### src/rtl/multicycle_sequencer.sv
// multicycle_sequencer
//   Multi-cycle control FSM for the 18-bit CPU datapath. It runs each
//   instruction through fetch, decode, execute, memory and writeback. It holds
//   the instruction register and the CMP flag register. It drives the
//   instruction/data memory request handshakes, the PC update strobe (exactly
//   one per instruction) and the register-file write strobe.
//
//   Optional feature: define RETIRE_COUNT_EN to add the retired[31:0]
//   instruction counter output. This counter advances on every pc_write cycle.
//
//   state | meaning
//   ------+----------------------------------------------------------
//   0 IDLE      | after reset, moves to FETCH on the next cycle
//   1 FETCH     | imem_req held until imem_ack, which loads ir
//   2 DECODE    | one cycle, alu_ctrl settles from ir
//   3 EXECUTE   | ALU ops go on to WRITEBACK; CMP/jumps/NOP retire here
//   4 MEMORY    | dmem_req held until dmem_ack; ST retires here
//   5 WRITEBACK | reg_write + pc_write, then back to FETCH
//   7 FAULT     | ack timeout; every strobe is quiet until reset
//
// Ports
//   clk_sys, rst          clock and synchronous active-high reset
//   imem_req/ack/rdata    instruction fetch handshake
//   dmem_req/we/addr/ack  data memory handshake, addr = ir[9:0]
//   alu_below/equal/above ALU compare results, latched into flags by CMP
//   ir                    instruction register
//   alu_ctrl, alu_imm_sel ALU operation select and immediate source select
//   reg_write, mem_to_reg register-file write strobe and writeback source
//   pc_write, pc_jump     PC update strobe; with pc_jump the PC loads jump_addr
//   jump_addr             ir[13:0]
//   flags                 {below,equal,above} latched by the last CMP
//   fault                 high while in FAULT
//   state                 current FSM encoding
//   retired               (RETIRE_COUNT_EN only) retired instruction count

module multicycle_sequencer #(
   parameter int IW          = 18,
   parameter int PCW         = 14,
   parameter int ACK_TIMEOUT = 16
) (
   input  logic           clk_sys,
   input  logic           rst,
   output logic           imem_req,
   input  logic           imem_ack,
   input  logic [IW-1:0]  imem_rdata,
   output logic           dmem_req,
   output logic           dmem_we,
   output logic [9:0]     dmem_addr,
   input  logic           dmem_ack,
   input  logic           alu_below,
   input  logic           alu_equal,
   input  logic           alu_above,
   output logic [IW-1:0]  ir,
   output logic [1:0]     alu_ctrl,
   output logic           alu_imm_sel,
   output logic           reg_write,
   output logic           mem_to_reg,
   output logic           pc_write,
   output logic           pc_jump,
   output logic [PCW-1:0] jump_addr,
   output logic [2:0]     flags,
   output logic           fault,
`ifdef RETIRE_COUNT_EN
   output logic [31:0]    retired,
`endif
   output logic [2:0]     state
);

   typedef enum logic [2:0] {
      S_IDLE      = 3'd0,
      S_FETCH     = 3'd1,
      S_DECODE    = 3'd2,
      S_EXECUTE   = 3'd3,
      S_MEMORY    = 3'd4,
      S_WRITEBACK = 3'd5,
      S_FAULT     = 3'd7
   } state_t;

   localparam logic [3:0] OP_ADD  = 4'h0;
   localparam logic [3:0] OP_ADDI = 4'h1;
   localparam logic [3:0] OP_AND  = 4'h2;
   localparam logic [3:0] OP_ANDI = 4'h3;
   localparam logic [3:0] OP_NAND = 4'h4;
   localparam logic [3:0] OP_NOR  = 4'h5;
   localparam logic [3:0] OP_LD   = 4'h6;
   localparam logic [3:0] OP_ST   = 4'h7;
   localparam logic [3:0] OP_JMP  = 4'h8;
   localparam logic [3:0] OP_CMP  = 4'h9;
   localparam logic [3:0] OP_JE   = 4'hA;
   localparam logic [3:0] OP_JA   = 4'hB;
   localparam logic [3:0] OP_JB   = 4'hC;
   localparam logic [3:0] OP_JAE  = 4'hD;
   localparam logic [3:0] OP_JBE  = 4'hE;

   // The ack wait timer is a down-counter. It loads ACK_TIMEOUT-1 on entry to
   // FETCH or MEMORY, and it hits the fault condition at zero. That gives
   // exactly ACK_TIMEOUT waiting cycles.
   localparam int CW = (ACK_TIMEOUT > 2) ? $clog2(ACK_TIMEOUT) : 1;
   localparam logic [CW-1:0] WAIT_LOAD = (ACK_TIMEOUT > 0) ? CW'(ACK_TIMEOUT - 1) : '0;

   state_t        state_q, state_nxt;
   logic [IW-1:0] ir_q;
   logic [2:0]    flags_q;
   logic [CW-1:0] wait_q;
   logic [3:0]    opc;
   logic          ir_load;
   logic          flags_load;
   logic          wait_tc;
   logic          enter_wait;
   logic          taken;

   assign opc     = ir_q[IW-1:IW-4];
   assign wait_tc = (ACK_TIMEOUT != 0) && (wait_q == '0);

   // Jumps look only at the latched flags {below,equal,above}, never at the
   // live ALU compare inputs.
   always_comb begin
      taken = 1'b0;
      case (opc)
         OP_JMP:  taken = 1'b1;
         OP_JE:   taken = flags_q[1];
         OP_JA:   taken = flags_q[0];
         OP_JB:   taken = flags_q[2];
         OP_JAE:  taken = flags_q[0] | flags_q[1];
         OP_JBE:  taken = flags_q[2] | flags_q[1];
         default: taken = 1'b0;
      endcase
   end

   always_comb begin
      state_nxt   = state_q;
      ir_load     = 1'b0;
      flags_load  = 1'b0;
      imem_req    = 1'b0;
      dmem_req    = 1'b0;
      dmem_we     = 1'b0;
      reg_write   = 1'b0;
      mem_to_reg  = 1'b0;
      pc_write    = 1'b0;
      pc_jump     = 1'b0;
      alu_ctrl    = 2'b00;
      alu_imm_sel = 1'b0;
      fault       = 1'b0;

      case (state_q)
         S_IDLE: state_nxt = S_FETCH;
         S_FETCH: begin
            imem_req = 1'b1;
            if (imem_ack) begin
               ir_load   = 1'b1;
               state_nxt = S_DECODE;
            end else if (wait_tc) begin
               state_nxt = S_FAULT;
            end
         end
         S_DECODE: state_nxt = S_EXECUTE;
         S_EXECUTE: begin
            case (opc)
               OP_ADD, OP_ADDI, OP_AND, OP_ANDI, OP_NAND, OP_NOR:
                  state_nxt = S_WRITEBACK;
               OP_LD, OP_ST:
                  state_nxt = S_MEMORY;
               OP_CMP: begin
                  flags_load = 1'b1;
                  pc_write   = 1'b1;
                  state_nxt  = S_FETCH;
               end
               default: begin
                  // Jumps and NOP. NOP never counts as taken.
                  pc_write  = 1'b1;
                  pc_jump   = taken;
                  state_nxt = S_FETCH;
               end
            endcase
         end
         S_MEMORY: begin
            dmem_req = 1'b1;
            dmem_we  = (opc == OP_ST);
            if (dmem_ack) begin
               if (opc == OP_ST) begin
                  pc_write  = 1'b1;
                  state_nxt = S_FETCH;
               end else begin
                  state_nxt = S_WRITEBACK;
               end
            end else if (wait_tc) begin
               state_nxt = S_FAULT;
            end
         end
         S_WRITEBACK: begin
            reg_write  = 1'b1;
            mem_to_reg = (opc == OP_LD);
            pc_write   = 1'b1;
            state_nxt  = S_FETCH;
         end
         S_FAULT: fault = 1'b1;
         default: state_nxt = S_IDLE;
      endcase

      if (state_q inside {S_DECODE, S_EXECUTE, S_MEMORY, S_WRITEBACK}) begin
         case (opc)
            OP_AND, OP_ANDI: alu_ctrl = 2'b01;
            OP_NAND:         alu_ctrl = 2'b10;
            OP_NOR:          alu_ctrl = 2'b11;
            default:         alu_ctrl = 2'b00;
         endcase
         alu_imm_sel = (opc == OP_ADDI) || (opc == OP_ANDI);
      end

      // Reset abandons the current instruction in the same cycle, so no
      // strobe may escape while it is asserted.
      if (rst) begin
         ir_load     = 1'b0;
         flags_load  = 1'b0;
         imem_req    = 1'b0;
         dmem_req    = 1'b0;
         dmem_we     = 1'b0;
         reg_write   = 1'b0;
         mem_to_reg  = 1'b0;
         pc_write    = 1'b0;
         pc_jump     = 1'b0;
         alu_ctrl    = 2'b00;
         alu_imm_sel = 1'b0;
         fault       = 1'b0;
      end
   end

   assign enter_wait = ((state_nxt == S_FETCH)  && (state_q != S_FETCH)) ||
                       ((state_nxt == S_MEMORY) && (state_q != S_MEMORY));

   always_ff @(posedge clk_sys) begin
      if (rst) begin
         state_q <= S_IDLE;
         ir_q    <= '0;
         flags_q <= '0;
         wait_q  <= '0;
      end else begin
         state_q <= state_nxt;
         if (ir_load)
            ir_q <= imem_rdata;
         if (flags_load)
            flags_q <= {alu_below, alu_equal, alu_above};
         if (enter_wait)
            wait_q <= WAIT_LOAD;
         else if (wait_q != '0)
            wait_q <= wait_q - 1'b1;
      end
   end

`ifdef RETIRE_COUNT_EN
   always_ff @(posedge clk_sys) begin
      if (rst)
         retired <= '0;
      else if (pc_write)
         retired <= retired + 32'd1;
   end
`endif

   assign ir        = ir_q;
   assign flags     = flags_q;
   assign jump_addr = ir_q[PCW-1:0];
   assign dmem_addr = ir_q[9:0];
   assign state     = state_q;

endmodule
### config.mk
export PLATFORM = asap7
export DESIGN_NAME = multicycle_sequencer
export DESIGN_NICKNAME = d
export VERILOG_FILES = /design/src/rtl/multicycle_sequencer.sv
export SDC_FILE = /design/constraint.sdc
export NUM_CORES = 1
export LEC_CHECK = 0
export BUFFER_PORTS_ARGS = -buffer_cell BUFx2_ASAP7_75t_R
export CAP_MARGIN = 10
export CORE_ASPECT_RATIO = 1.5
export CORE_MARGIN = 0.5
export CORE_UTILIZATION = 44
export CORNER = WC
export DETAILED_ROUTE_END_ITERATION = 6
export PLACE_DENSITY = 0.82
export SLEW_MARGIN = 20
export SYNTH_ARGS = -nofsm -noshare
export SYNTH_HDL_FRONTEND = slang
export SYNTH_SLANG_ARGS = --single-unit
### constraint.sdc
# times in ps, capacitances in fF
create_clock -name clk_sys -period 400 [get_ports clk_sys]
set_input_delay 40 -clock clk_sys [delete_from_list [all_inputs] [get_ports clk_sys]]
set_output_delay 40 -clock clk_sys [all_outputs]
set_load 1 [all_outputs]
# Yosys cells after proc, flatten, opt, wreduce, memory -nomap -nowiden

Index checks and enable logic that the tools add are counted.

Memory bits (read-only): 0
Latch bits: 0
Input bits: 25
Memories kept: 0
Bits in writable memories: 0
Flip-flop bits (word level): 28

$lt $le $gt $ge: 0
Multiplexer cells: 40
Reduce and logical (&&, ||, !) cells: 16
Shift operators: 0
Div/mod/pow operators: 0
Bitwise gates (word level): 2
Add/sub/neg operators: 1
$mul: 0
Eq/ne operators: 24

Operators by type and width:

| cell                | count |
|---|---|
| $eq 4x4->1 const B  | 7 |
| $mux 1              | 27 |
| $pmux 3 s6          | 1 |
| $eq 4x3->1 const B  | 4 |
| $eq 3x3->1 const B  | 4 |
| $mux 3              | 4 |
| $reduce_or 9->1     | 1 |
| $eq 4x2->1 const B  | 2 |
| $logic_not 4->1     | 2 |
| $mux 4              | 2 |
| $reduce_bool 4->1   | 2 |
| $reduce_or 8->1     | 1 |
| $eq 3x1->1 const B  | 2 |
| $eq 3x2->1 const B  | 2 |
| $pmux 1 s6          | 1 |
| $pmux 2 s3          | 1 |
| $pmux 3 s2          | 1 |
| $reduce_or 2->1     | 3 |
| $reduce_or 6->1     | 1 |
| $eq 4x1->1 const B  | 1 |
| $mux 2              | 2 |
| $sub 4x1->4 const B | 1 |
| $logic_not 3->1     | 1 |
| $ne 3x1->1 const B  | 1 |
| 6 further kinds     | 9 |

# Depth between registers and ports, before layout

Gate-level depths: netlist of run 1.

Word-level depth: 8
Mapped depth: 9

# Least setup slack after synthesis of run 1

No wires, ideal clock.

Path type: reg2reg
Start point: reg state_q[0] (netlist: state[0])
End point: reg flags_q[0] (netlist: flags[0])
Slack: -12.1 ps
Arrival time: 385.2 ps
Stages on the path, launching flop included: 8
Period minus slack after synthesis: 412.1 ps
Library setup time: 26.9 ps
Cell sequence: DFFHQNx1 BUFx6f OR2x6 OR4x1 OR3x2 NAND2x1 OA211x2 BUFx6f

Longest elaborated chain between the ends: 3

Ends and longest elaborated chain:

| element                | line | source |
|---|---|---|
| from (decl)            | 101  | `state_t state_q, state_nxt;` |
| from (signal assigned) | 238  | `state_q <= state_nxt;` |
| $eq 3x2->1             | 145  | `case (state_q)` |
| $mux 1                 | 145  |  |
| $mux 1                 | 212  | `if (rst) begin` |
| to (signal assigned)   | 242  | `flags_q <= {alu_below, alu_equal, alu_above};` |
| to (decl)              | 103  | `logic [2:0] flags_q;` |

No other way between the ends.
A chain may end at the register's enable or synchronous reset.

# Worst setup path in the final report of run 1

Start point: reg state_q[1] (netlist: state[1])
End point: out alu_imm_sel

Longest elaborated chain between the ends: 4
Elaborated cells on any way between the ends: 7
Those cells by class: eq/ne (4); mux (2); reduce/logical (1)

Ends and longest elaborated chain:

| element                                  | line | source |
|---|---|---|
| $eq 3x2->1 or $eq 3x3->1 (tied branches) | 200  | `if (state_q inside {S_DECODE, S_EXECUTE, S_MEMORY, S_WRITEBACK}) begin` |
| $reduce_bool 4->1 *                      | 200  |  |
| $mux 1 *                                 | 200  |  |
| $mux 1 *                                 | 212  |  |
| to (decl)                                | 55   | `output logic alu_imm_sel,` |

Mark *: on every way between the ends. The rest lies on a longest branch, timed or not.

==> results.sh, run 1 <==
export IMPL_hold_ws_ps=7.49
export IMPL_row_count=34
export IMPL_avgSynthCellArea_um2=0.109
export IMPL_numCtsBuffers=3
export IMPL_period_share_pct=107
export IMPL_die_area_um2=73.3
export IMPL_maxSlewViolCount=0
export IMPL_grt_pass1_vias=2135
export IMPL_hp_start="imem_rdata[5]"
export IMPL_fmax_mhz=2340
export IMPL_wirelength_um=510
export IMPL_drv_cap=0
export IMPL_powerDensity_nw_per_um2=6910
export IMPL_ios=84
export IMPL_n_antenna_cell=0
export IMPL_syn_area_um2=25.0
export IMPL_ys_ff_latch=28
export IMPL_cp_cell_sequence="BUFx3 -> XOR2x2 -> AND3x1 -> AND3x1 -> BUFx3"
export IMPL_nNetsFinal=351
export IMPL_cp_max_fo=5
export IMPL_clock_latency_ps=76
export IMPL_grt_setup_unrepaired="true"
export IMPL_cts_root_buf="BUFx2"
export IMPL_fin_worst_skew_ps=7.92
export IMPL_gr_total_overflow=0
export IMPL_core_um2=56.0
export IMPL_crit_buf_inv=2
export IMPL_hold_class="in -> reg"
export IMPL_arrival_ps=387
export IMPL_drc=0
export IMPL_clockBufferDepth=2
export IMPL_die_y_um=10.2
export IMPL_reg2reg_slack_ps=-16
export IMPL_whs_path_depth=3
export IMPL_start_kind="flip-flop"
export IMPL_syn_nets=254
export IMPL_initial_core_util_pct=44.7
export IMPL_nFillCells=304
export IMPL_ys_flop_type="DFFHQNx1"
export IMPL_dp_hpwl_um=387
export IMPL_violations="negative setup slack"
export IMPL_place_area_um2=30.9
export IMPL_hold_end="ir[5]$_SDFFE_PP0P_"
export IMPL_hold_viol_final=0
export IMPL_rr_startpoint="state[2]$_SDFF_PP0_"
export IMPL_synthCells=229
export IMPL_ant_nets=0
export IMPL_grt_pass1_wl_um=819
export IMPL_cp_required_ps=360
export IMPL_vias=2182
export IMPL_clkTransAtPathRegs_ps=71
export IMPL_track_usage_pct=8.79
export IMPL_drive_above_1_share_pct=52.0
export IMPL_cts_tree="built"
export IMPL_cp_end_kind="primary output"
export IMPL_io_buffers=83
export IMPL_worst_slack_ps=-26.9
export IMPL_grt_max_degree=33
export IMPL_cpLargestDelayFamily="flip-flops"
export IMPL_htree_levels=1
export IMPL_dr_pass1_iters=2
export IMPL_cpPeakStageDelay_ps=114
export IMPL_r2r_cells=7
export IMPL_r2r_end="wait_q[3]$_SDFFE_PP0P_"
export IMPL_p_leak_uw=0.502
export IMPL_gp_congestion=0.535
export IMPL_postSynth_asyncResetShare_pct=0
export IMPL_ys_warn_count=1
export IMPL_crit_type="reg -> out"
export IMPL_post_drt_wl_per_cell_um=1.30
export IMPL_dr_first_iter_drc_count=44
export IMPL_final_area_um2=34.2
export IMPL_die_x_um=7.16
export IMPL_worstMarginPinSlew_ps=91.0
export IMPL_slew_headroom_pct=71.6
export IMPL_seq_area_frac_synth_pct=32.6
export IMPL_synth_cell_types=28
export IMPL_vias_per_cell=5.55
export IMPL_period_needed_ps=427
export IMPL_synthToLayoutAreaGrowth_pct=36.6
export IMPL_ir_drop_v=0.00191
export IMPL_setup_violations=15
export IMPL_status="finished with violations"
export IMPL_cts_sinks=28
export IMPL_cpMaxStageDelayCell="DFFHQNx1"
per-stage QoR:
step / cells / setup slack, ps / utilization (%) / total power [uW] / TNS [ps]
after detailed placement: 355 / 15.4 / 55.1 / 199 / 0
after global routing: 393 / -43.3 / 61.1 / 245 / -501
after CTS: 387 / -31.2 / 59.8 / 232 / -260
final: 393 / -26.9 / 61.1 / 236 / -253
after floorplan: 229 / -7.92 / - / 181 / -22.3
after global placement: 355 / 19.5 / 55.1 / 198 / 0
cell usage after synthesis (2+ instances only):
cell type,count,area (um^2)
AOI21x1,7,0.816
INVx2,3,0.175
NOR2x1,4,0.350
DFFHQNx1,28,8.16
AND4x1,3,0.306
BUFx6f,6,0.875
OR4x1,2,0.204
OA21x2,4,0.408
AO21x1,24,2.10
BUFx2,31,2.26
INVx1,40,1.75
AND2x2,8,0.700
BUFx3,3,0.262
OA211x2,9,1.05
OR5x1,2,0.233
OAI21x1,3,0.350
AND3x1,10,0.875
NAND2x1,13,1.14
OR3x1,20,1.75
worst max path at each step:
stage,startpoint,endpoint,slack (ps),cells past startpoint
final,state[1]$_SDFF_PP0_,alu_imm_sel,-27,5
after global routing,state[1]$_SDFF_PP0_,alu_imm_sel,-43,5
after CTS,state[0]$_SDFF_PP0_,pc_jump,-31,6
after detailed placement,state[0]$_SDFF_PP0_,wait_q[3]$_SDFFE_PP0P_,15,7
after global placement,state[0]$_SDFF_PP0_,wait_q[3]$_SDFFE_PP0P_,20,7
after floorplan,state[0]$_SDFF_PP0_,flags[0]$_SDFFE_PP0P_,-8,7
routing by layer:
layer	up-vias	global-route usage, %	routed length (um)
M1	902	-	-
M2	1105	14.8	165
M3	128	20.3	269
M4	47	2.63	37
M5	0	4.71	37
M6	0	0	0
M7	-	0	0
worst reg2reg max path, delay by kind of cell, from the launching register on:
family                 cells  stage delay, ps
buffers and inverters      2              65
and+or+nand+nor            1              59
AOI/OAI and AO/OA          4             144
DFF                        1             125
where the power goes:
part | switching, uW | leakage (uW) | internal [uW] | total [uW]
Sequential | 9.04 | 0.0747 | 84.6 | 93.7
Combinational | 54.6 | 0.422 | 59.3 | 114
Clock | 18.6 | 0.00471 | 9.63 | 28.3
final cells by class:
cell class                      instances  area, um^2  share of cell area (%)
Tap cell                               68        1.98                    5.80
Clock buffer                            4       0.335                   0.980
Sequential cell                        28        8.16                    23.9
Timing Repair Buffer                  133        10.2                    29.7
Multi-Input combinational cell        116        11.5                    33.7
Inverter                               44        2.04                    5.97
cell usage in the layout, fill, tap and decap left out:
cell        n
NOR2x2      1
OR5x1       2
AO21x1     24
OA21x2      4
INVx1      40
BUFx6f      2
OR2x2       1
INVx2       3
OAI21x1     3
OR3x1      20
OAI22x1     1
OR2x6       1
AO211x2     1
BUFx2     120
AND2x4      2
INVx6       1
AND4x1      3
BUFx3      13
AOI21x1     7
BUFx4f      1
OR3x2       1
BUFx10      1
AND3x2      1
OA211x2     9
OR4x1       2
AOI22x1     1
AND2x2      6
DFFHQNx1   28
NOR2x1      3
XOR2x2      1
AND3x1      9
NAND2x1    13
timing repair:
| item | CTS | global route |
|---|---|---|
| setup buffers | 8 | 6 |
| hold endpoints to repair | 21 | 0 |
| hold buffers | 21 | 0 |
| setup endpoints to repair | 9 | 20 |
| gates cloned | 0 | 0 |
| pin swaps | 6 | 12 |
| gates resized for setup | 13 | 6 |
sequential cells by signal, summed over array words and instances (netlist names):
| signal | flops |
|---|---|
| flags | 3 |
| wait_q | 4 |
| ir | 18 |
| state | 3 |
cell families after synthesis:
| family | after synthesis | synth area share, % |
|---|---|---|
| buf+inv | 85 | 22.2 |
| simple gates | 65 | 23.6 |
| compound gates | 50 | 21.0 |
| xor+xnor | 1 | 0.640 |
| flops | 28 | 32.6 |
Note: power is estimated with default switching activity, not from simulation.
==> run 2: changes to the inputs <==
--- a/config.mk
+++ b/config.mk
@@ -9,10 +9,10 @@
 export CAP_MARGIN = 10
 export CORE_ASPECT_RATIO = 1.5
 export CORE_MARGIN = 0.5
-export CORE_UTILIZATION = 44
+export CORE_UTILIZATION = 30
 export CORNER = WC
 export DETAILED_ROUTE_END_ITERATION = 6
-export PLACE_DENSITY = 0.82
+export PLACE_DENSITY = 0.62
 export SLEW_MARGIN = 20
 export SYNTH_ARGS = -nofsm -noshare
 export SYNTH_HDL_FRONTEND = slang
==> results.sh, run 2 (synthesis gave the netlist of run 1 again) <==
export IMPL_dr_pass1_iters=3
export IMPL_die_area_um2=103
export IMPL_cts_tree="built"
export IMPL_ios=84
export IMPL_hold_ws_ps=5.31
export IMPL_cp_max_fo=3
export IMPL_layout_commonest_cell="BUFx2"
export IMPL_grt_pass1_vias=2142
export IMPL_final_cells=412
export IMPL_cpLargestDelayFamily="flip-flops"
export IMPL_die_y_um=12.2
export IMPL_cpPeakStageDelay_ps=101
export IMPL_grt_pass1_wl_um=871
export IMPL_synthToLayoutAreaGrowth_pct=41.0
export IMPL_wirelength_um=531
export IMPL_setup_violations=11
export IMPL_slew_headroom_pct=71.8
export IMPL_layout_common_cells="BUFx2, INVx1, DFFHQNx1"
export IMPL_hp_start="alu_below"
export IMPL_worstMarginPinSlew_ps=90.4
export IMPL_dr_first_iter_drc_count=27
export IMPL_violations="negative setup slack"
export IMPL_fin_worst_skew_ps=4.53
export IMPL_gp_congestion=0.574
export IMPL_initial_core_util_pct=30.6
export IMPL_hold_class="in -> reg"
export IMPL_row_count=41
export IMPL_cts_root_buf="BUFx4"
export IMPL_vias=2158
export IMPL_grt_max_degree=33
export IMPL_largest_register_ffs=18
export IMPL_start_kind="flip-flop"
export IMPL_track_usage_pct=6.52
export IMPL_cp_startpoint="state[1]$_SDFF_PP0_"
export IMPL_cpMaxStageDelayCell="DFFHQNx1"
export IMPL_fin_util_pct=43.1
export IMPL_dp_hpwl_um=423
export IMPL_cts_sinks=28
export IMPL_crit_buf_inv=2
export IMPL_rr_startpoint="state[1]$_SDFF_PP0_"
export IMPL_clock_latency_ps=78
export IMPL_gr_total_overflow=0
export IMPL_period_share_pct=104
export IMPL_cp_required_ps=360
export IMPL_ir_drop_v=0.00190
export IMPL_numCtsBuffers=3
export IMPL_drv_cap=0
export IMPL_cp_cell_sequence="BUFx3 -> XOR2x2 -> AND3x1 -> AND3x1 -> BUFx3"
export IMPL_fmax_mhz=2400
export IMPL_cp_end_kind="primary output"
export IMPL_crit_type="reg -> out"
export IMPL_p_leak_uw=0.518
export IMPL_finalSetupTns_ps=-107
export IMPL_worst_slack_ps=-17.0
export IMPL_status="finished with violations"
export IMPL_io_buffers=83
export IMPL_htree_levels=1
export IMPL_arrival_ps=377
export IMPL_vias_per_cell=5.24
export IMPL_dpl_cell_count=370
export IMPL_clockBufferDepth=2
export IMPL_grt_setup_unrepaired="true"
export IMPL_die_x_um=8.46
export IMPL_maxSlewViolCount=0
export IMPL_hold_viol_final=0
export IMPL_ant_nets=0
export IMPL_powerDensity_nw_per_um2=7070
export IMPL_drc=0
export IMPL_n_antenna_cell=0
export IMPL_nNetsFinal=356
export IMPL_drive_above_1_share_pct=53.3
export IMPL_core_um2=81.9
export IMPL_post_drt_wl_per_cell_um=1.29
export IMPL_clkTransAtPathRegs_ps=42
export IMPL_period_needed_ps=417
## run 2: cell types whose count changed in the layout (fill, tap and decap cells not counted), sizes merged
cell | before | now
BUF | 137 | 142
## run 2: worst reg2reg max path, stage delays in order, from the launching register on
cell and delay, ps:
DFFHQNx1 99, BUFx3 39, BUFx6f 26, NAND2x2 12, OR5x1 72, OA211x2 62, AOI21x1 23, OAI21x1 35
OAI21x1 27
## run 2: repair_timing
| item | in CTS | in global routing |
|---|---|---|
| pin swaps | 4 | 10 |
| endpoints found under the hold margin | 17 | 0 |
| resized for setup | 15 | 11 |
| setup endpoints to repair | 8 | 13 |
| hold buffers | 17 | 0 |
| setup buffers | 17 | 6 |
## run 2: layout make-up
class	count	area [um^2]
inverter	44	2.06
multi-input combinational	116	11.6
sequential	28	8.16
clock buffer	4	0.423
fill	431	46.6
tap	82	2.39
timing repair buffer	138	10.6
## run 2: path summary, 6_finish.rpt
check	slack (ps)	to	cells past startpoint
setup / recovery	-17	alu_imm_sel	5
hold / removal	5	flags[2]$_SDFFE_PP0P_	2
setup reg to reg	-13	wait_q[3]$_SDFFE_PP0P_	8
hold reg to reg	109	wait_q[3]$_SDFFE_PP0P_	2
## run 2: stage by stage
step / worst slack, ps / cell area, um^2 / total power, uW
after global routing: -28.2 / 35.3 / 259
after detailed placement: 13.9 / 31.3 / 201
after global placement: 15.8 / 31.3 / 200
after CTS: -21.1 / 34.6 / 246
after floorplan: -7.92 / 25.0 / 181
final: -17.0 / 35.3 / 250
## run 2: power breakdown
group,leakage (uW),internal (uW),total (uW),switching (uW)
Combinational,0.437,65.7,124,57.7
Sequential,0.0747,84.5,92.9,8.38
Clock,0.00684,14.2,32.8,18.6
Total,0.518,164,250,84.7
## run 2: metal layers
| layer | share of wire, % | wire length, um | GRT usage (%) |
|---|---|---|---|
| M3 | 52 | 278 | 14.5 |
| M5 | 6.4 | 34 | 3.23 |
| M2 | 34 | 182 | 12.1 |
| M7 | 0 | 0 | 0 |
| M6 | 0 | 0 | 0 |
| M4 | 6.8 | 36 | 1.70 |
==> run 3: changes to the inputs <==
--- a/config.mk
+++ b/config.mk
@@ -5,6 +5,7 @@
 export SDC_FILE = /design/constraint.sdc
 export NUM_CORES = 1
 export LEC_CHECK = 0
+export ABC_AREA = 1
 export BUFFER_PORTS_ARGS = -buffer_cell BUFx2_ASAP7_75t_R
 export CAP_MARGIN = 10
 export CORE_ASPECT_RATIO = 1.5
@@ -17,3 +18,4 @@
 export SYNTH_ARGS = -nofsm -noshare
 export SYNTH_HDL_FRONTEND = slang
 export SYNTH_SLANG_ARGS = --single-unit
+export TNS_END_PERCENT = 5
==> results.sh, run 3 <==
export IMPL_arrival_ps=360
export IMPL_track_usage_pct=6.23
export IMPL_gr_total_overflow=0
export IMPL_wirelength_um=531
export IMPL_cp_end_kind="primary output"
export IMPL_row_count=42
export IMPL_layout_common_cells="BUFx2, DFFHQNx1, INVx1"
export IMPL_layout_commonest_cell="BUFx2"
export IMPL_slew_headroom_pct=74.5
export IMPL_synth_simple_area_share_pct=23.7
export IMPL_post_drt_wl_per_cell_um=1.31
export IMPL_initial_core_util_pct=30.4
export IMPL_period_share_pct=100
export IMPL_cpPeakStageDelay_ps=110
export IMPL_crit_type="reg -> out"
export IMPL_grt_max_degree=19
export IMPL_grt_pass1_wl_um=854
export IMPL_synth_comb_area_leader="compound AO/OA/AOI/OAI gates"
export IMPL_die_y_um=12.4
export IMPL_crit_top_cell="AO21x1"
export IMPL_gp_congestion=0.545
export IMPL_crit_buf_inv=2
export IMPL_setup_violations=0
export IMPL_powerDensity_nw_per_um2=8800
export IMPL_die_x_um=8.61
export IMPL_clock_latency_ps=80
export IMPL_synthAdderAreaFrac_pct=0
export IMPL_syn_nets=248
export IMPL_drc=0
export IMPL_pre_cts_slack_ps=23.2
export IMPL_cp_startpoint="ir[14]$_SDFFE_PP0P_"
export IMPL_io_buffers=83
export IMPL_drive_above_1_share_pct=58.1
export IMPL_synth_area_leader_cell="DFFHQNx1"
export IMPL_numCtsBuffers=3
export IMPL_synth_compound_area_share_pct=24.7
export IMPL_core_um2=85.7
export IMPL_ir_drop_v=0.00190
export IMPL_n_antenna_cell=0
export IMPL_synthCells=223
export IMPL_grt_pass1_vias=2035
export IMPL_fin_util_pct=42.1
export IMPL_worstMarginPinSlew_ps=81.6
export IMPL_dr_pass1_iters=3
export IMPL_worst_slack_ps=0.115
export IMPL_synth_common_cells="DFFHQNx1, INVx1, BUFx2, AO21x1, OA21x2"
export IMPL_clockBufferDepth=2
export IMPL_cts_tree="built"
export IMPL_p_leak_uw=0.507
export IMPL_vias=2069
export IMPL_fin_worst_skew_ps=4.52
export IMPL_start_kind="flip-flop"
export IMPL_cpMaxStageDelayCell="DFFHQNx1"
export IMPL_route_m3_wl_um=271
export IMPL_clkTransAtPathRegs_ps=44
export IMPL_syn_area_um2=26.1
export IMPL_avgSynthCellArea_um2=0.117
export IMPL_synth_xor_area_share_pct=1.85
export IMPL_rr_startpoint="state[1]$_SDFF_PP0_"
export IMPL_ant_nets=0
export IMPL_cp_max_fo=5
export IMPL_seq_area_frac_synth_pct=31.3
export IMPL_fmax_mhz=2500
export IMPL_maxSlewViolCount=0
export IMPL_drv_cap=0
export IMPL_dp_hpwl_um=425
export IMPL_cts_root_buf="BUFx4"
export IMPL_ys_warn_count=1
export IMPL_largest_register_ffs=18
export IMPL_grt_setup_unrepaired="true"
export IMPL_nNetsFinal=346
export IMPL_cpLargestDelayFamily="flip-flops"
export IMPL_status="finished, final reports clean"
export IMPL_synth_cell_types=31
export IMPL_cp_required_ps=360
export IMPL_hp_start="imem_rdata[14]"
export IMPL_dr_wl_m4_um=37
export IMPL_cp_cell_sequence="INVx2 -> AO21x1 -> NAND2x1 -> AO21x1 -> AOI21x1 -> BUFx3"
export IMPL_dr_first_iter_drc_count=7
export IMPL_postSynth_asyncResetShare_pct=0
export IMPL_cts_sinks=28
export IMPL_htree_levels=1
export IMPL_m2Wirelength_um=188
export IMPL_synth_area_leaders="DFFHQNx1, OA21x2, BUFx2"
export IMPL_hold_class="in -> reg"
export IMPL_hold_viol_final=0
export IMPL_ios=84
export IMPL_vias_per_cell=5.12
export IMPL_synth_top_area_share_pct=31.3
export IMPL_ys_flop_type="DFFHQNx1"
export IMPL_period_needed_ps=400
export IMPL_ys_ff_latch=28
export IMPL_synthToLayoutAreaGrowth_pct=38.4
export IMPL_die_area_um2=107
[run 3: area by class of cell]
| cell class | count | area (um^2) |
|---|---|---|
| fill | 479 | 49.7 |
| clock inverter | 1 | 0.0729 |
| sequential | 28 | 8.16 |
| clock buffer | 3 | 0.306 |
| multi-input combinational | 125 | 13.3 |
| tap | 84 | 2.45 |
| timing repair buffer | 128 | 9.75 |
| inverter | 35 | 2.06 |
[run 3: timing repair]
item,in CTS,in global routing
hold endpoints to repair,18,0
endpoints found under the setup margin,5,11
hold buffers,18,0
pin swaps,8,5
gates cloned,0,0
resized for setup,8,6
setup buffers,18,2
[run 3: path summary, 6_finish.rpt]
| check | to | slack, ps | cells past startpoint |
|---|---|---|---|
| worst max-delay path | pc_jump | 0.1 | 6 |
| worst min-delay path | ir[14]$_SDFFE_PP0P_ | 6 | 3 |
| worst max register to register | ir[16]$_SDFFE_PP0P_ | 16 | 8 |
| worst min register to register | flags[2]$_SDFFE_PP0P_ | 103 | 2 |
[run 3: through the flow]
stage / area, um^2 / setup TNS [ps] / hold slack, ps / total power (uW) / cells
after CTS: 35.6 / -2.23 / 4.45 / 319 / 402
after detailed placement: 32.3 / 0 / 82.6 / 276 / 362
final: 36.1 / 0 / 5.87 / 317 / 404
after floorplan: 26.1 / 0 / 54.0 / 250 / 223
after global routing: 36.1 / -48.0 / 3.42 / 331 / 404
after global placement: 32.3 / 0 / 82.0 / 276 / 362
[run 3: power breakdown]
| group | internal (uW) | switching, uW | leakage [uW] | total [uW] |
|---|---|---|---|---|
| combinational | 88.1 | 95.2 | 0.425 | 184 |
| clock | 11.5 | 19.8 | 0.00601 | 31.3 |
| sequential | 94.7 | 7.56 | 0.0761 | 102 |
[run 3: logic make-up after synthesis]
logic type / after synthesis
xor+xnor: 3
simple gates: 59
flops: 28
buf+inv: 70
compound gates: 63
[run 3: per-layer routing]
| metal | GRT usage (%) | vias to the layer above | share of wire, % |
|---|---|---|---|
| M1 | - | 878 | - |
| M2 | 11.9 | 1030 | 35 |
| M3 | 13.4 | 115 | 51 |
| M4 | 1.74 | 46 | 7.0 |
| M5 | 3.26 | 0 | 6.2 |
| M6 | 0 | 0 | 0 |
| M7 | 0 | - | 0 |
[run 3: worst reg2reg max path, stage delays in order, from the launching register on]
cell and delay, ps:
DFFHQNx1 88, BUFx6f 39, BUFx6f 30, NAND3x2 36, NOR2x2 30, AND2x6 50, CKINVDCx8 25, OA21x2 39
OA21x2 30
